===== src/rtl/compression_decompression_dict_if.sv =====
// Command/response bundle of the run-time dictionary codec.
//
// Handshake: a command transfers on a rising clk edge where cmd_valid and
// cmd_ready are both high; the master holds command/data_in/compressed_in
// stable while cmd_valid is high and not yet accepted. The result outputs
// are meaningful on the single cycle resp_valid is high and hold afterwards.
interface compression_decompression_dict_if #(
  parameter int DATA_W = 80,
  parameter int IDX_W  = 8,
  parameter int DEPTH  = 16
);
  localparam int OCC_W = $clog2(DEPTH + 1);

  logic              cmd_valid;
  logic              cmd_ready;
  logic [1:0]        command;
  logic [DATA_W-1:0] data_in;
  logic [IDX_W-1:0]  compressed_in;
  logic [IDX_W-1:0]  compressed_out;
  logic [DATA_W-1:0] decompressed_out;
  logic [1:0]        response;
  logic              resp_valid;
  logic              resp_new;
  logic [OCC_W-1:0]  occupancy;

  modport master (
    output cmd_valid, command, data_in, compressed_in,
    input  cmd_ready, compressed_out, decompressed_out, response,
           resp_valid, resp_new, occupancy
  );

  modport slave (
    input  cmd_valid, command, data_in, compressed_in,
    output cmd_ready, compressed_out, decompressed_out, response,
           resp_valid, resp_new, occupancy
  );
endinterface


===== src/rtl/compression_decompression_dict.sv =====
// Run-time built dictionary codec: COMPRESS maps a DATA_W-bit value to its
// dictionary index (inserting it when absent), DECOMPRESS maps an index back
// to its value, CLEAR empties the dictionary. Lookup is a sequential scan.
module compression_decompression_dict #(
  parameter int DATA_W = 80,
  parameter int IDX_W  = 8,
  parameter int DEPTH  = 16
) (
  input  logic       clk,
  input  logic       reset,
  compression_decompression_dict_if.slave bus,
  output logic [1:0] dbg_state
);
  localparam int OCC_W = $clog2(DEPTH + 1);
  localparam int AW    = (DEPTH > 1) ? $clog2(DEPTH) : 1;

  localparam logic [1:0] CMD_NOP    = 2'b00;
  localparam logic [1:0] CMD_COMP   = 2'b01;
  localparam logic [1:0] CMD_DECOMP = 2'b10;
  localparam logic [1:0] CMD_CLEAR  = 2'b11;

  localparam logic [1:0] RSP_NONE   = 2'b00;
  localparam logic [1:0] RSP_COMP   = 2'b01;
  localparam logic [1:0] RSP_DECOMP = 2'b10;
  localparam logic [1:0] RSP_ERROR  = 2'b11;

  typedef enum logic [1:0] {
    IDLE    = 2'd0,
    SEARCH  = 2'd1,
    DECODE  = 2'd2,
    RESPOND = 2'd3
  } state_t;

  state_t state_q, state_d;

  logic [DATA_W-1:0] mem [DEPTH];
  logic [OCC_W-1:0]  count_q;
  logic [OCC_W-1:0]  ptr_q;
  logic [1:0]        cmd_q;
  logic [DATA_W-1:0] data_q;
  logic [IDX_W-1:0]  idx_q;
  logic              hit_q;
  logic              idx_ok_q;
  logic [DATA_W-1:0] read_q;

  logic accept;
  logic search_done;
  logic search_hit;
  logic idx_in_range;
  logic has_room;

  assign bus.cmd_ready = (state_q == IDLE);
  assign accept        = bus.cmd_valid && bus.cmd_ready;
  assign bus.occupancy = count_q;
  assign dbg_state     = state_q;
  assign idx_in_range  = (32'(idx_q) < 32'(count_q));
  assign has_room      = (32'(count_q) < DEPTH);

  // State register; reset aborts any search or decode in flight.
  always_ff @(posedge clk or posedge reset) begin
    if (reset) state_q <= IDLE;
    else       state_q <= state_d;
  end

  // Next-state logic and scan termination (miss at ptr==count, hit on equality).
  always_comb begin
    state_d     = state_q;
    search_done = 1'b0;
    search_hit  = 1'b0;
    case (state_q)
      IDLE: begin
        if (accept) begin
          case (bus.command)
            CMD_COMP:   state_d = SEARCH;
            CMD_DECOMP: state_d = DECODE;
            CMD_CLEAR:  state_d = DECODE;
            default:    state_d = IDLE;
          endcase
        end
      end
      SEARCH: begin
        if (ptr_q == count_q) begin
          search_done = 1'b1;
          state_d     = RESPOND;
        end else if (mem[ptr_q[AW-1:0]] == data_q) begin
          search_done = 1'b1;
          search_hit  = 1'b1;
          state_d     = RESPOND;
        end
      end
      DECODE:  state_d = RESPOND;
      RESPOND: state_d = IDLE;
      default: state_d = IDLE;
    endcase
  end

  // Command latch, scan pointer and decode read; inputs are not looked at after acceptance.
  always_ff @(posedge clk or posedge reset) begin
    if (reset) begin
      cmd_q    <= CMD_NOP;
      data_q   <= '0;
      idx_q    <= '0;
      ptr_q    <= '0;
      hit_q    <= 1'b0;
      idx_ok_q <= 1'b0;
      read_q   <= '0;
    end else begin
      case (state_q)
        IDLE: begin
          if (accept) begin
            cmd_q  <= bus.command;
            data_q <= bus.data_in;
            idx_q  <= bus.compressed_in;
            ptr_q  <= '0;
          end
        end
        SEARCH: begin
          if (search_done) hit_q <= search_hit;
          else             ptr_q <= ptr_q + 1'b1;
        end
        DECODE: begin
          idx_ok_q <= idx_in_range;
          read_q   <= idx_in_range ? mem[idx_q[AW-1:0]] : '0;
        end
        default: ;
      endcase
    end
  end

  // Entry storage; only slots below count are ever read, so no reset is needed.
  always_ff @(posedge clk) begin
    if (state_q == RESPOND && cmd_q == CMD_COMP && !hit_q && has_room)
      mem[count_q[AW-1:0]] <= data_q;
  end

  // Result registers and occupancy; all change on the edge that raises resp_valid.
  always_ff @(posedge clk or posedge reset) begin
    if (reset) begin
      count_q              <= '0;
      bus.resp_valid       <= 1'b0;
      bus.response         <= RSP_NONE;
      bus.resp_new         <= 1'b0;
      bus.compressed_out   <= '0;
      bus.decompressed_out <= '0;
    end else begin
      bus.resp_valid <= 1'b0;
      if (state_q == RESPOND) begin
        bus.resp_valid       <= 1'b1;
        bus.resp_new         <= 1'b0;
        bus.compressed_out   <= '0;
        bus.decompressed_out <= '0;
        case (cmd_q)
          CMD_COMP: begin
            if (hit_q) begin
              bus.compressed_out <= IDX_W'(ptr_q);
              bus.response       <= RSP_COMP;
            end else if (has_room) begin
              bus.compressed_out <= IDX_W'(count_q);
              bus.response       <= RSP_COMP;
              bus.resp_new       <= 1'b1;
              count_q            <= count_q + 1'b1;
            end else begin
              bus.response <= RSP_ERROR;
            end
          end
          CMD_DECOMP: begin
            if (idx_ok_q) begin
              bus.decompressed_out <= read_q;
              bus.response         <= RSP_DECOMP;
            end else begin
              bus.response <= RSP_ERROR;
            end
          end
          default: begin
            count_q      <= '0;
            bus.response <= RSP_NONE;
          end
        endcase
      end
    end
  end
endmodule

===== src/flat_wrapper.sv =====
// flat-port wrapper written by rule: the top's interface ports become plain ports
module compression_decompression_dict_flat 
#(
  parameter int DATA_W = 80,
  parameter int IDX_W  = 8,
  parameter int DEPTH  = 16
)
  (clk, reset, dbg_state, bus_cmd_valid, bus_command, bus_data_in, bus_compressed_in, bus_cmd_ready, bus_compressed_out, bus_decompressed_out, bus_response, bus_resp_valid, bus_resp_new, bus_occupancy);
  compression_decompression_dict_if #(.DATA_W(DATA_W), .IDX_W(IDX_W), .DEPTH(DEPTH)) bus_i ();
  input  logic clk;
  input  logic reset;
  output logic [1:0] dbg_state;
  input wire logic [$bits(bus_i.cmd_valid)-1:0] bus_cmd_valid;
  input wire logic [$bits(bus_i.command)-1:0] bus_command;
  input wire logic [$bits(bus_i.data_in)-1:0] bus_data_in;
  input wire logic [$bits(bus_i.compressed_in)-1:0] bus_compressed_in;
  output wire logic [$bits(bus_i.cmd_ready)-1:0] bus_cmd_ready;
  output wire logic [$bits(bus_i.compressed_out)-1:0] bus_compressed_out;
  output wire logic [$bits(bus_i.decompressed_out)-1:0] bus_decompressed_out;
  output wire logic [$bits(bus_i.response)-1:0] bus_response;
  output wire logic [$bits(bus_i.resp_valid)-1:0] bus_resp_valid;
  output wire logic [$bits(bus_i.resp_new)-1:0] bus_resp_new;
  output wire logic [$bits(bus_i.occupancy)-1:0] bus_occupancy;
  assign bus_i.cmd_valid = bus_cmd_valid;
  assign bus_i.command = bus_command;
  assign bus_i.data_in = bus_data_in;
  assign bus_i.compressed_in = bus_compressed_in;
  assign bus_cmd_ready = bus_i.cmd_ready;
  assign bus_compressed_out = bus_i.compressed_out;
  assign bus_decompressed_out = bus_i.decompressed_out;
  assign bus_response = bus_i.response;
  assign bus_resp_valid = bus_i.resp_valid;
  assign bus_resp_new = bus_i.resp_new;
  assign bus_occupancy = bus_i.occupancy;
  compression_decompression_dict #(.DATA_W(DATA_W), .IDX_W(IDX_W), .DEPTH(DEPTH)) u_core (.clk(clk), .reset(reset), .bus(bus_i), .dbg_state(dbg_state));
endmodule

===== config.mk =====
export PLATFORM = asap7
export DESIGN_NAME = compression_decompression_dict_flat
export DESIGN_NICKNAME = d
export VERILOG_FILES = /design/src/rtl/compression_decompression_dict_if.sv /design/src/rtl/compression_decompression_dict.sv /design/src/flat_wrapper.sv
export SDC_FILE = /design/constraint.sdc
export NUM_CORES = 2
export LEC_CHECK = 0
export ABC_AREA = 1
export ABC_CLOCK_PERIOD_IN_PS = 650
export BUFFER_PORTS_ARGS = -buffer_cell BUFx2_ASAP7_75t_R
export CAP_MARGIN = 20
export CORE_MARGIN = 1
export CORE_UTILIZATION = 35
export CORNER = BC
export DETAILED_ROUTE_END_ITERATION = 12
export PLACE_DENSITY = 0.56
export RECOVER_POWER = 100
export SLEW_MARGIN = 0
export SYNTH_ARGS = -nofsm -noshare
export SYNTH_HDL_FRONTEND = slang
export SYNTH_SLANG_ARGS = --single-unit

===== constraint.sdc =====
# times in ps, capacitances in fF
create_clock -name clk -period 650 [get_ports clk]
set_input_delay 97.5 -clock clk [delete_from_list [all_inputs] [get_ports clk]]
set_output_delay 97.5 -clock clk [all_outputs]
set_load 2 [all_outputs]

===== asap7_excerpts/config.mk =====
# Excerpt of asap7/config.mk
# The design's config.mk overrides what is set with ?=.
export DONT_USE_CELLS          = *x1p*_ASAP7* *xp*_ASAP7*
export DONT_USE_CELLS          += SDF* ICG*
export MIN_ROUTING_LAYER       ?= M2
export MIN_CLK_ROUTING_LAYER   ?= M4
export MAX_ROUTING_LAYER       ?= M7

===== asap7_excerpts/tech.lef =====
# Excerpt of asap7/lef/asap7_tech_1x_201209.lef
LAYER M2
  TYPE ROUTING ;
  DIRECTION HORIZONTAL ;
  WIDTH 0.018 ;
  PITCH 0.045 0.036 ;
END M2
LAYER M3
  TYPE ROUTING ;
  DIRECTION VERTICAL ;
  PITCH 0.036 ;
  WIDTH 0.018 ;
END M3
LAYER M4
  TYPE ROUTING ;
  DIRECTION HORIZONTAL ;
  PITCH 0.048 ;
  WIDTH 0.024 ;
END M4
LAYER M5
  TYPE ROUTING ;
  DIRECTION VERTICAL ;
  PITCH 0.048 ;
  WIDTH 0.024 ;
END M5
LAYER M6
  TYPE ROUTING ;
  DIRECTION HORIZONTAL ;
  PITCH 0.064 ;
  WIDTH 0.032 ;
END M6
LAYER M7
  TYPE ROUTING ;
  DIRECTION VERTICAL ;
  PITCH 0.064 ;
  WIDTH 0.032 ;
  TYPE ROUTING ;
  DIRECTION VERTICAL ;
END M7
# Excerpt of asap7/lef/asap7sc7p5t_28_R_1x_220121a.lef
SITE asap7sc7p5t
  CLASS CORE ;
  SIZE 0.054 BY 0.270 ;
END asap7sc7p5t

===== asap7_excerpts/setRC.tcl =====
# Excerpt of asap7/setRC.tcl
# Resistance in kohm and capacitance in fF, per um of wire. Final timing uses extracted values instead.
set_layer_rc -layer M2 -resistance 4.62311E-02 -capacitance 1.84542E-01
set_layer_rc -layer M3 -resistance 3.63251E-02 -capacitance 1.53955E-01
set_layer_rc -layer M4 -resistance 2.03083E-02 -capacitance 1.89434E-01
set_layer_rc -layer M5 -resistance 1.93005E-02 -capacitance 1.71593E-01
set_layer_rc -layer M6 -resistance 1.18619E-02 -capacitance 1.76146E-01
set_layer_rc -layer M7 -resistance 1.25311E-02 -capacitance 1.47030E-01
set_wire_rc -signal -resistance 3.23151E-02 -capacitance 1.73323E-01
set_wire_rc -clock -resistance 5.13971E-02 -capacitance 1.44549E-01

===== asap7_excerpts/cells.lib =====
/* Parts of the Liberty data used for synthesis and timing (excerpt, values as in the source). It
   holds, for a selection of cell families, the type with the most total area after synthesis. It
   also covers part of the worst setup path after synthesis. Delay tables are given for some arcs of
   that path, cut to the rows and columns near its slews and loads. All files have the units and
   conditions of the first. Other cells, attributes and tables are omitted. */
/* asap7/lib/NLDM/asap7sc7p5t_AO_RVT_FF_nldm_211120.lib.gz */
library (asap7sc7p5t_AO_RVT_FF_nldm_211120) {
  delay_model : table_lookup;
  capacitive_load_unit (1,ff);
  leakage_power_unit : "1pW";
  time_unit : "1ps";
  voltage_unit : "1V";
  nom_temperature : 0;
  nom_voltage : 0.77;
  operating_conditions (PVT_0P77V_0C) {
    process : 1;
    temperature : 0;
    voltage : 0.77;
  }
  cell (AO21x1_ASAP7_75t_R) {
    area : 0.08748;
    leakage_power () {
      value : 82.0151;
    }
    pin (Y) {
      direction : output;
      function : "(A1 * A2) + (B)";
    }
    pin (A1) {
      direction : input;
      capacitance : 0.620008;
    }
    pin (A2) {
      direction : input;
      capacitance : 0.634173;
    }
    pin (B) {
      direction : input;
      capacitance : 0.634463;
    }
  }
}
/* asap7/lib/NLDM/asap7sc7p5t_INVBUF_RVT_FF_nldm_220122.lib.gz */
library (asap7sc7p5t_INVBUF_RVT_FF_nldm_211120) {
  lu_table_template (delay_template_7x7_x1) {
    variable_1 : input_net_transition;
    variable_2 : total_output_net_capacitance;
  }
  cell (BUFx12f_ASAP7_75t_R) {
    area : 0.26244;
    pin (Y) {
      direction : output;
      function : "A";
      timing () {
        related_pin : "A";
        timing_sense : positive_unate;
        timing_type : combinational;
        cell_rise (delay_template_7x7_x1) {
          index_1 ("10, 20");
          index_2 ("5.76, 11.52, 23.04");
          values ( \
            "13.2901, 15.1454, 18.3575", \
            "15.7783, 17.655, 20.8807" \
          );
        }
      }
    }
    pin (A) {
      direction : input;
      capacitance : 2.60175;
    }
  }
}
/* asap7/lib/NLDM/asap7sc7p5t_SIMPLE_RVT_FF_nldm_211120.lib.gz */
library (asap7sc7p5t_SIMPLE_RVT_FF_nldm_250407) {
  lu_table_template (delay_template_7x7) {
    variable_1 : input_net_transition;
    variable_2 : total_output_net_capacitance;
  }
  cell (NAND2x1_ASAP7_75t_R) {
    area : 0.08748;
    pin (Y) {
      direction : output;
      function : "(!A) + (!B)";
      timing () {
        related_pin : "A";
        timing_sense : negative_unate;
        timing_type : combinational;
        cell_rise (delay_template_7x7) {
          index_1 ("5, 10, 20");
          index_2 ("0.72, 1.44");
          values ( \
            "7.75494, 9.7572", \
            "9.39398, 11.4082", \
            "12.2943, 14.6909" \
          );
        }
      }
    }
    pin (A) {
      direction : input;
      capacitance : 1.07898;
    }
    pin (B) {
      direction : input;
      capacitance : 1.08055;
    }
  }
  cell (NOR2x1_ASAP7_75t_R) {
    area : 0.08748;
    cell_leakage_power : 45.8729;
    leakage_power () {
      value : 45.8729;
    }
    pin (Y) {
      direction : output;
      function : "(!A * !B)";
    }
    pin (A) {
      direction : input;
      capacitance : 1.08944;
    }
    pin (B) {
      direction : input;
      capacitance : 1.10419;
    }
  }
  cell (NOR3x1_ASAP7_75t_R) {
    area : 0.16038;
    pin (Y) {
      direction : output;
      function : "(!A * !B * !C)";
      timing () {
        related_pin : "B";
        timing_sense : negative_unate;
        timing_type : combinational;
        cell_fall (delay_template_7x7) {
          index_1 ("5, 10, 20");
          index_2 ("0.72, 1.44");
          values ( \
            "8.40637, 10.2052", \
            "9.85096, 11.6699", \
            "12.4117, 14.5672" \
          );
        }
      }
    }
    pin (A) {
      direction : input;
      capacitance : 1.43523;
    }
    pin (B) {
      direction : input;
      capacitance : 1.39649;
    }
    pin (C) {
      direction : input;
      capacitance : 1.3572;
    }
  }
}
/* asap7/lib/NLDM/asap7sc7p5t_SEQ_RVT_FF_nldm_220123.lib */
library (asap7sc7p5t_SEQ_RVT_FF_nldm_220123) {
  lu_table_template (delay_template_7x7) {
    variable_1 : input_net_transition;
    variable_2 : total_output_net_capacitance;
  }
  cell (DFFASRHQNx1_ASAP7_75t_R) {
    area : 0.37908;
    pin (QN) {
      direction : output;
      function : "IQN";
      timing () {
        related_pin : "CLK";
        timing_sense : non_unate;
        timing_type : rising_edge;
        cell_fall (delay_template_7x7) {
          index_1 ("5, 10");
          index_2 ("0.72, 1.44, 2.88");
          values ( \
            "36.5224, 40.4407, 46.7566", \
            "38.0546, 41.9779, 48.2945" \
          );
        }
      }
    }
    pin (CLK) {
      direction : input;
      capacitance : 0.503152;
    }
    pin (D) {
      direction : input;
      capacitance : 0.623429;
    }
    pin (RESETN) {
      direction : input;
      capacitance : 0.802909;
    }
    pin (SETN) {
      direction : input;
      capacitance : 1.16446;
    }
    ff (IQN,IQNN) {
      clear : "!SETN";
      clocked_on : "CLK";
      next_state : "!D";
      preset : "!RESETN";
    }
  }
  cell (DFFHQNx1_ASAP7_75t_R) {
    area : 0.2916;
    leakage_power () {
      value : 150.698;
    }
    pin (QN) {
      direction : output;
      function : "IQN";
    }
    pin (CLK) {
      direction : input;
      capacitance : 0.52201;
    }
    pin (D) {
      direction : input;
      capacitance : 0.62135;
    }
    ff (IQN,IQNN) {
      clocked_on : "CLK";
      next_state : "!D";
    }
  }
}

# The excerpt's cells in the synthesized netlist
# synth_cell_usage
cell	count	area_um2
DFFHQNx1	1280	373.248
AO21x1	2236	195.605
NOR2x1	1710	149.591
NAND2x1	1302	113.899
DFFASRHQNx1	273	103.489
NOR3x1	23	3.689
BUFx12f	13	3.412
types not in the excerpt (34)	5337	478.734
all cells	12174	1421.667

# Worst setup path after synthesis, arc by arc
# No wires, ideal clock.
# synth_launch
path_type	register -> register
launch_clk_at_ps	0.0
# synth_path_arcs
cell	arc	edges	input_transition_ps	fanout	output_load_fF	cell_delay_ps	out_arrival_ps
DFFASRHQNx1	CLK->QN	rise->fall	0.0	1	1.33	38.3	38.3
BUFx6f	A->Y	fall->fall	18.3	10	10.13	19.6	57.9
INVx4	A->Y	fall->rise	12.2	3	5.52	9.1	67.0
BUFx12f	A->Y	rise->rise	11.4	10	13.08	15.9	82.9
BUFx12f	A->Y	rise->rise	11.4	10	9.97	15.0	97.9
BUFx3	A->Y	rise->rise	9.5	10	10.94	22.3	120.2
NOR2x1	B->Y	rise->fall	24.8	1	1.08	10.8	131.0
OAI21x1	A2->Y	fall->rise	13.8	2	1.88	12.7	143.6
AOI21x1	A1->Y	rise->fall	18.2	1	1.22	10.6	154.3
OAI21x1	A1->Y	fall->rise	13.5	2	2.50	14.9	169.1
NAND2x1	A->Y	rise->fall	21.2	1	1.00	8.5	177.6
XOR2x2	A->Y	fall->rise	11.0	1	1.05	24.5	202.1
NOR2x1	A->Y	rise->fall	8.2	1	1.08	8.8	210.9
NAND2x1	B->Y	fall->rise	10.2	1	1.10	9.0	219.9
NOR2x1	B->Y	rise->fall	12.6	1	1.08	8.6	228.5
NAND2x1	B->Y	fall->rise	11.0	1	1.35	9.9	238.4
NOR3x1	B->Y	rise->fall	13.9	1	1.09	11.9	250.3
AOI21x1	A2->Y	fall->rise	15.0	5	5.39	22.0	272.2
OAI21x1	A2->Y	rise->fall	36.5	1	1.05	10.8	283.1
NAND2x1	A->Y	fall->rise	13.5	1	0.62	10.1	293.2
# synth_path_end
arrival_time_ps	293.2
required_time_ps	635.0
slack_ps	341.8

==> summary.txt <==
STA
  – RSZ-0062 raised after global routing: false
  – Final Hold Fails: 0
  – Headroom to the max-slew limit: -76.81%
  – Final min period: 578.6 ps
  – Slew @ Worst Pin: 565.8 ps
  – Worst Skew: 14.53 ps
  – Fmax: 1728 MHz
  – Final Max Slew Viols: 364
  – # setup viols final: 0
  – Final Cycle Share: 89.01%
  – Setup TNS: 0 ps

Run status
  – Failing checks: capacitance limit, slew limit
  – Status: finished, violations left

Power
  – Lkg Pwr: 0.9219 uW
  – Pwr dens: 13170 nW/um^2
  – VDD IR max: 0.005346 V
  – Power Total: 19440 uW

Synth
  – Ys flop type: DFFHQNx1
  – Avg Cell Area, Syn: 0.1168 sq um
  – Seq/Total Area, Yosys: 33.53%
  – Ys async rst share: 17.58%
  – Synthesized area: 1422 sq um
  – Netlist cell types: 41
  – Post-synthesis cell count: 12170
  – Post-synthesis register bit count: 1553
  – Synthesis Warnings: 1

Route
  – DR WL/cell: 3.529 um
  – Antenna-violating nets left: 0
  – Wl on M2: 17800 um
  – Routed wl M3: 22780 um
  – Routed wire length: 45560 um
  – Routed length on M4: 4068 um
  – Vias: 109700
  – First-pass DRT Iterations: 5
  – Vias/cell: 8.501
  – DR DRC count: 0
  – Initial DRC count: 1898

GRT
  – Largest net degree at the start of global routing: 99
  – Vias in the first global route: 92530
  – Grt total ovfl: 0
  – Gr usage total: 12.18%
  – First-pass GRT wire length: 63350 um

CTS
  – Clock sinks: 1553
  – Deepest clock path buffer count: 4
  – Cts bufs inserted: 94
  – CTS tree: done
  – Clk pin slew, worst setup/hold paths: 14 ps
  – CTS H-tree lvls: 3
  – CTS root buf: BUFx16f
  – Worst skew pair latency: 103 ps

Floorplanning
  – Site Rows: 235
  – Boundary pin count: 193
  – Die X: 65.73 um
  – Core area: 4040 sq um
  – Die Height: 65.73 um
  – Die ar.: 4321 sq um
  – Initial Utilization: 35.19%

Layout
  – N_diodes: 0
  – Commonest non-fill, non-tap cell in the layout: AO21x1
  – NumNets Final: 12220
  – Most frequent cells in the layout: AO21x1 (2236), NOR2x1 (1710), NAND2x1 (1301)
  – Synth-to-layout area growth: 3.803%
  – Share of layout cells above drive strength 1: 13.78%
  – Fill cells: 20470

Worst setup path
  – Max FO, Critical Path: 74
  – Slowest cell on crit path: NOR2x1
  – Setup CP Type: reg -> reg
  – Critical Path RT: 730 ps
  – Worst EP arrival: 659 ps
  – Critical path launch point type: flop
  – Reg-to-reg slack, setup: 71 ps
  – FF-to-FF path depth: 18
  – Worst reg2reg path endpoint: u_core.ptr_q[1]
  – Crit Reg-Reg Startpoint: u_core.ptr_q[0]
  – Worst setup EP type: flop
  – Crit path largest cell delay: 100 ps
  – CP Cell Sequence: INVx13 -> NOR2x1 -> BUFx2 -> BUFx6f -> AOI21x1 -> NAND3x1 -> INVx1 -> NOR2x1 -> OAI21x1 -> NAND2x1 -> NOR2x1 -> NAND2x1 -> NOR2x1 -> NAND2x1 -> NOR3x1 -> AOI21x1 -> OAI21x1 -> NAND2x1

Worst hold path
  – Min-delay src: bus_data_in[31]
  – Hold WC Path Type: in -> reg
  – Hold Path Sink: u_core.data_q[31]
  – Hold Path Stages: 3

Placement
  – DP HPWL: 28800 um
  – Port bufs: 189
  – Final Wtd Congestion: 0.5871

Job
  – MaxCap Viol Count: 11
-- per-stage QoR --
stage | cell area (sq um) | hold WS, ps | cells | utilization, % | setup WS (ps)
finish | 1476 | 23.05 | 12910 | 36.53 | 71.42
global route | 1476 | 11.82 | 12910 | 36.53 | 59.46
CTS | 1480 | 0.1964 | 12910 | 36.65 | 126.5
detailed placement | 1417 | 45.82 | 12580 | 35.08 | 135.1
global placement | 1417 | 45.71 | 12580 | 35.07 | 138.7
floorplan | 1434 | 42.96 | 12450 | - | 32.11
-- flip-flops by register name, summed over array words and instances, names as in the netlist --
| register | cells |
|---|---|
| u_core.bus.compressed_out | 5 |
| u_core.cmd_q | 2 |
| u_core.mem | 1280 |
| u_core.dbg_state | 2 |
| u_core.hit_q | 1 |
| u_core.idx_q | 8 |
| u_core.bus.response | 2 |
| u_core.bus.resp_valid | 1 |
| u_core.idx_ok_q | 1 |
| u_core.bus.resp_new | 1 |
| u_core.bus.occupancy | 5 |
| u_core.bus.decompressed_out | 80 |
| u_core.ptr_q | 5 |
| u_core.data_q | 80 |
| u_core.read_q | 80 |
-- layer usage --
metal / vias up / GRT usage, % / share of wire (%)
M7: - / 0 / 0
M5: 6 / 1.573 / 1.9
M6: 0 / 0 / 0.035
M4: 471 / 2.188 / 8.9
M2: 63440 / 29.06 / 39
M1: 39430 / - / -
M3: 6398 / 25.99 / 50
-- report_power, final --
part | internal, uW | switching [uW] | leakage [uW]
clock network | 2280 | 1440 | 0.0520
logic | 4220 | 5990 | 0.652
registers | 4510 | 983 | 0.217
-- synth_stat cells (5+ instances only) --
master | n | area (sq um)
AND2x2 | 21 | 1.837
AND3x1 | 427 | 37.35
AO21x1 | 2236 | 195.6
AO22x1 | 19 | 2.493
AO32x1 | 68 | 7.932
AOI211x1 | 12 | 2.100
AOI21x1 | 575 | 67.07
AOI22x1 | 50 | 7.290
BUFx12f | 13 | 3.412
BUFx2 | 853 | 62.18
BUFx3 | 112 | 9.798
BUFx4 | 25 | 2.552
BUFx4f | 16 | 1.866
BUFx5 | 22 | 2.566
BUFx6f | 19 | 2.770
DFFASRHQNx1 | 273 | 103.5
DFFHQNx1 | 1280 | 373.2
INVx1 | 1224 | 53.54
NAND2x1 | 1302 | 113.9
NAND3x1 | 151 | 24.22
NOR2x1 | 1710 | 149.6
NOR3x1 | 23 | 3.689
OA21x2 | 788 | 80.42
OAI21x1 | 890 | 103.8
OAI22x1 | 5 | 0.7290
OR2x2 | 7 | 0.6124
XOR2x2 | 32 | 5.132
-- cell type report --
class	count	area, sq um	share of cell area [%]
Clock buffer	146	49.63	3.363
Clock inverter	25	2.274	0.1541
Inverter	1228	54.25	3.676
Multi-Input combinational cell	8331	806.0	54.61
Sequential cell	1553	476.7	32.30
Tap cell	707	20.62	1.397
Tie cell	276	12.07	0.8180
Timing Repair Buffer	643	54.21	3.673
-- worst max-delay path by stage --
stage          slack [ps]                      endpoint             from  cells past startpoint
3_3_place_gp          139               u_core.ptr_q[2]  u_core.ptr_q[0]                     18
3_5_place_dp          135               u_core.ptr_q[2]  u_core.ptr_q[0]                     18
5_1_grt                59               u_core.ptr_q[1]  u_core.ptr_q[0]                     18
2_1_floorplan          32  u_core.bus.compressed_out[0]            reset                      1
4_1_cts               126               u_core.ptr_q[4]  u_core.ptr_q[0]                     18
6_report               71               u_core.ptr_q[1]  u_core.ptr_q[0]                     18
-- critical path: cells and delay by family, from the launching register on --
kind | cells | cell delay, ps
compound gates | 4 | 62
buf+inv | 4 | 115
flops | 1 | 75
simple gates | 10 | 271
-- cells by family (layout without fill, tap and decap cells) --
| kind of cell | Yosys count | in the layout | share of synthesized area, % |
|---|---|---|---|
| AOI/OAI and AO/OA | 4650 | 4650 | 32.96 |
| and+or+nand+nor | 3647 | 3647 | 23.35 |
| buffers and inverters | 2288 | 2042 | 9.776 |
| DFF | 1553 | 1553 | 33.53 |
| xor gates and xnor gates | 32 | 32 | 0.3610 |
| adders and majority gates | 2 | 2 | 0.01846 |
| other | 2 | 276 | 0.006153 |
-- what timing repair did --
| item | in CTS | in global routing |
|---|---|---|
| hold endpoints to repair | 98 | 0 |
| gates resized for setup | 0 | 0 |
| setup buffers | 0 | 0 |
| hold buffers | 158 | 0 |
No activity file was read; power rests on OpenSTA's default activity.
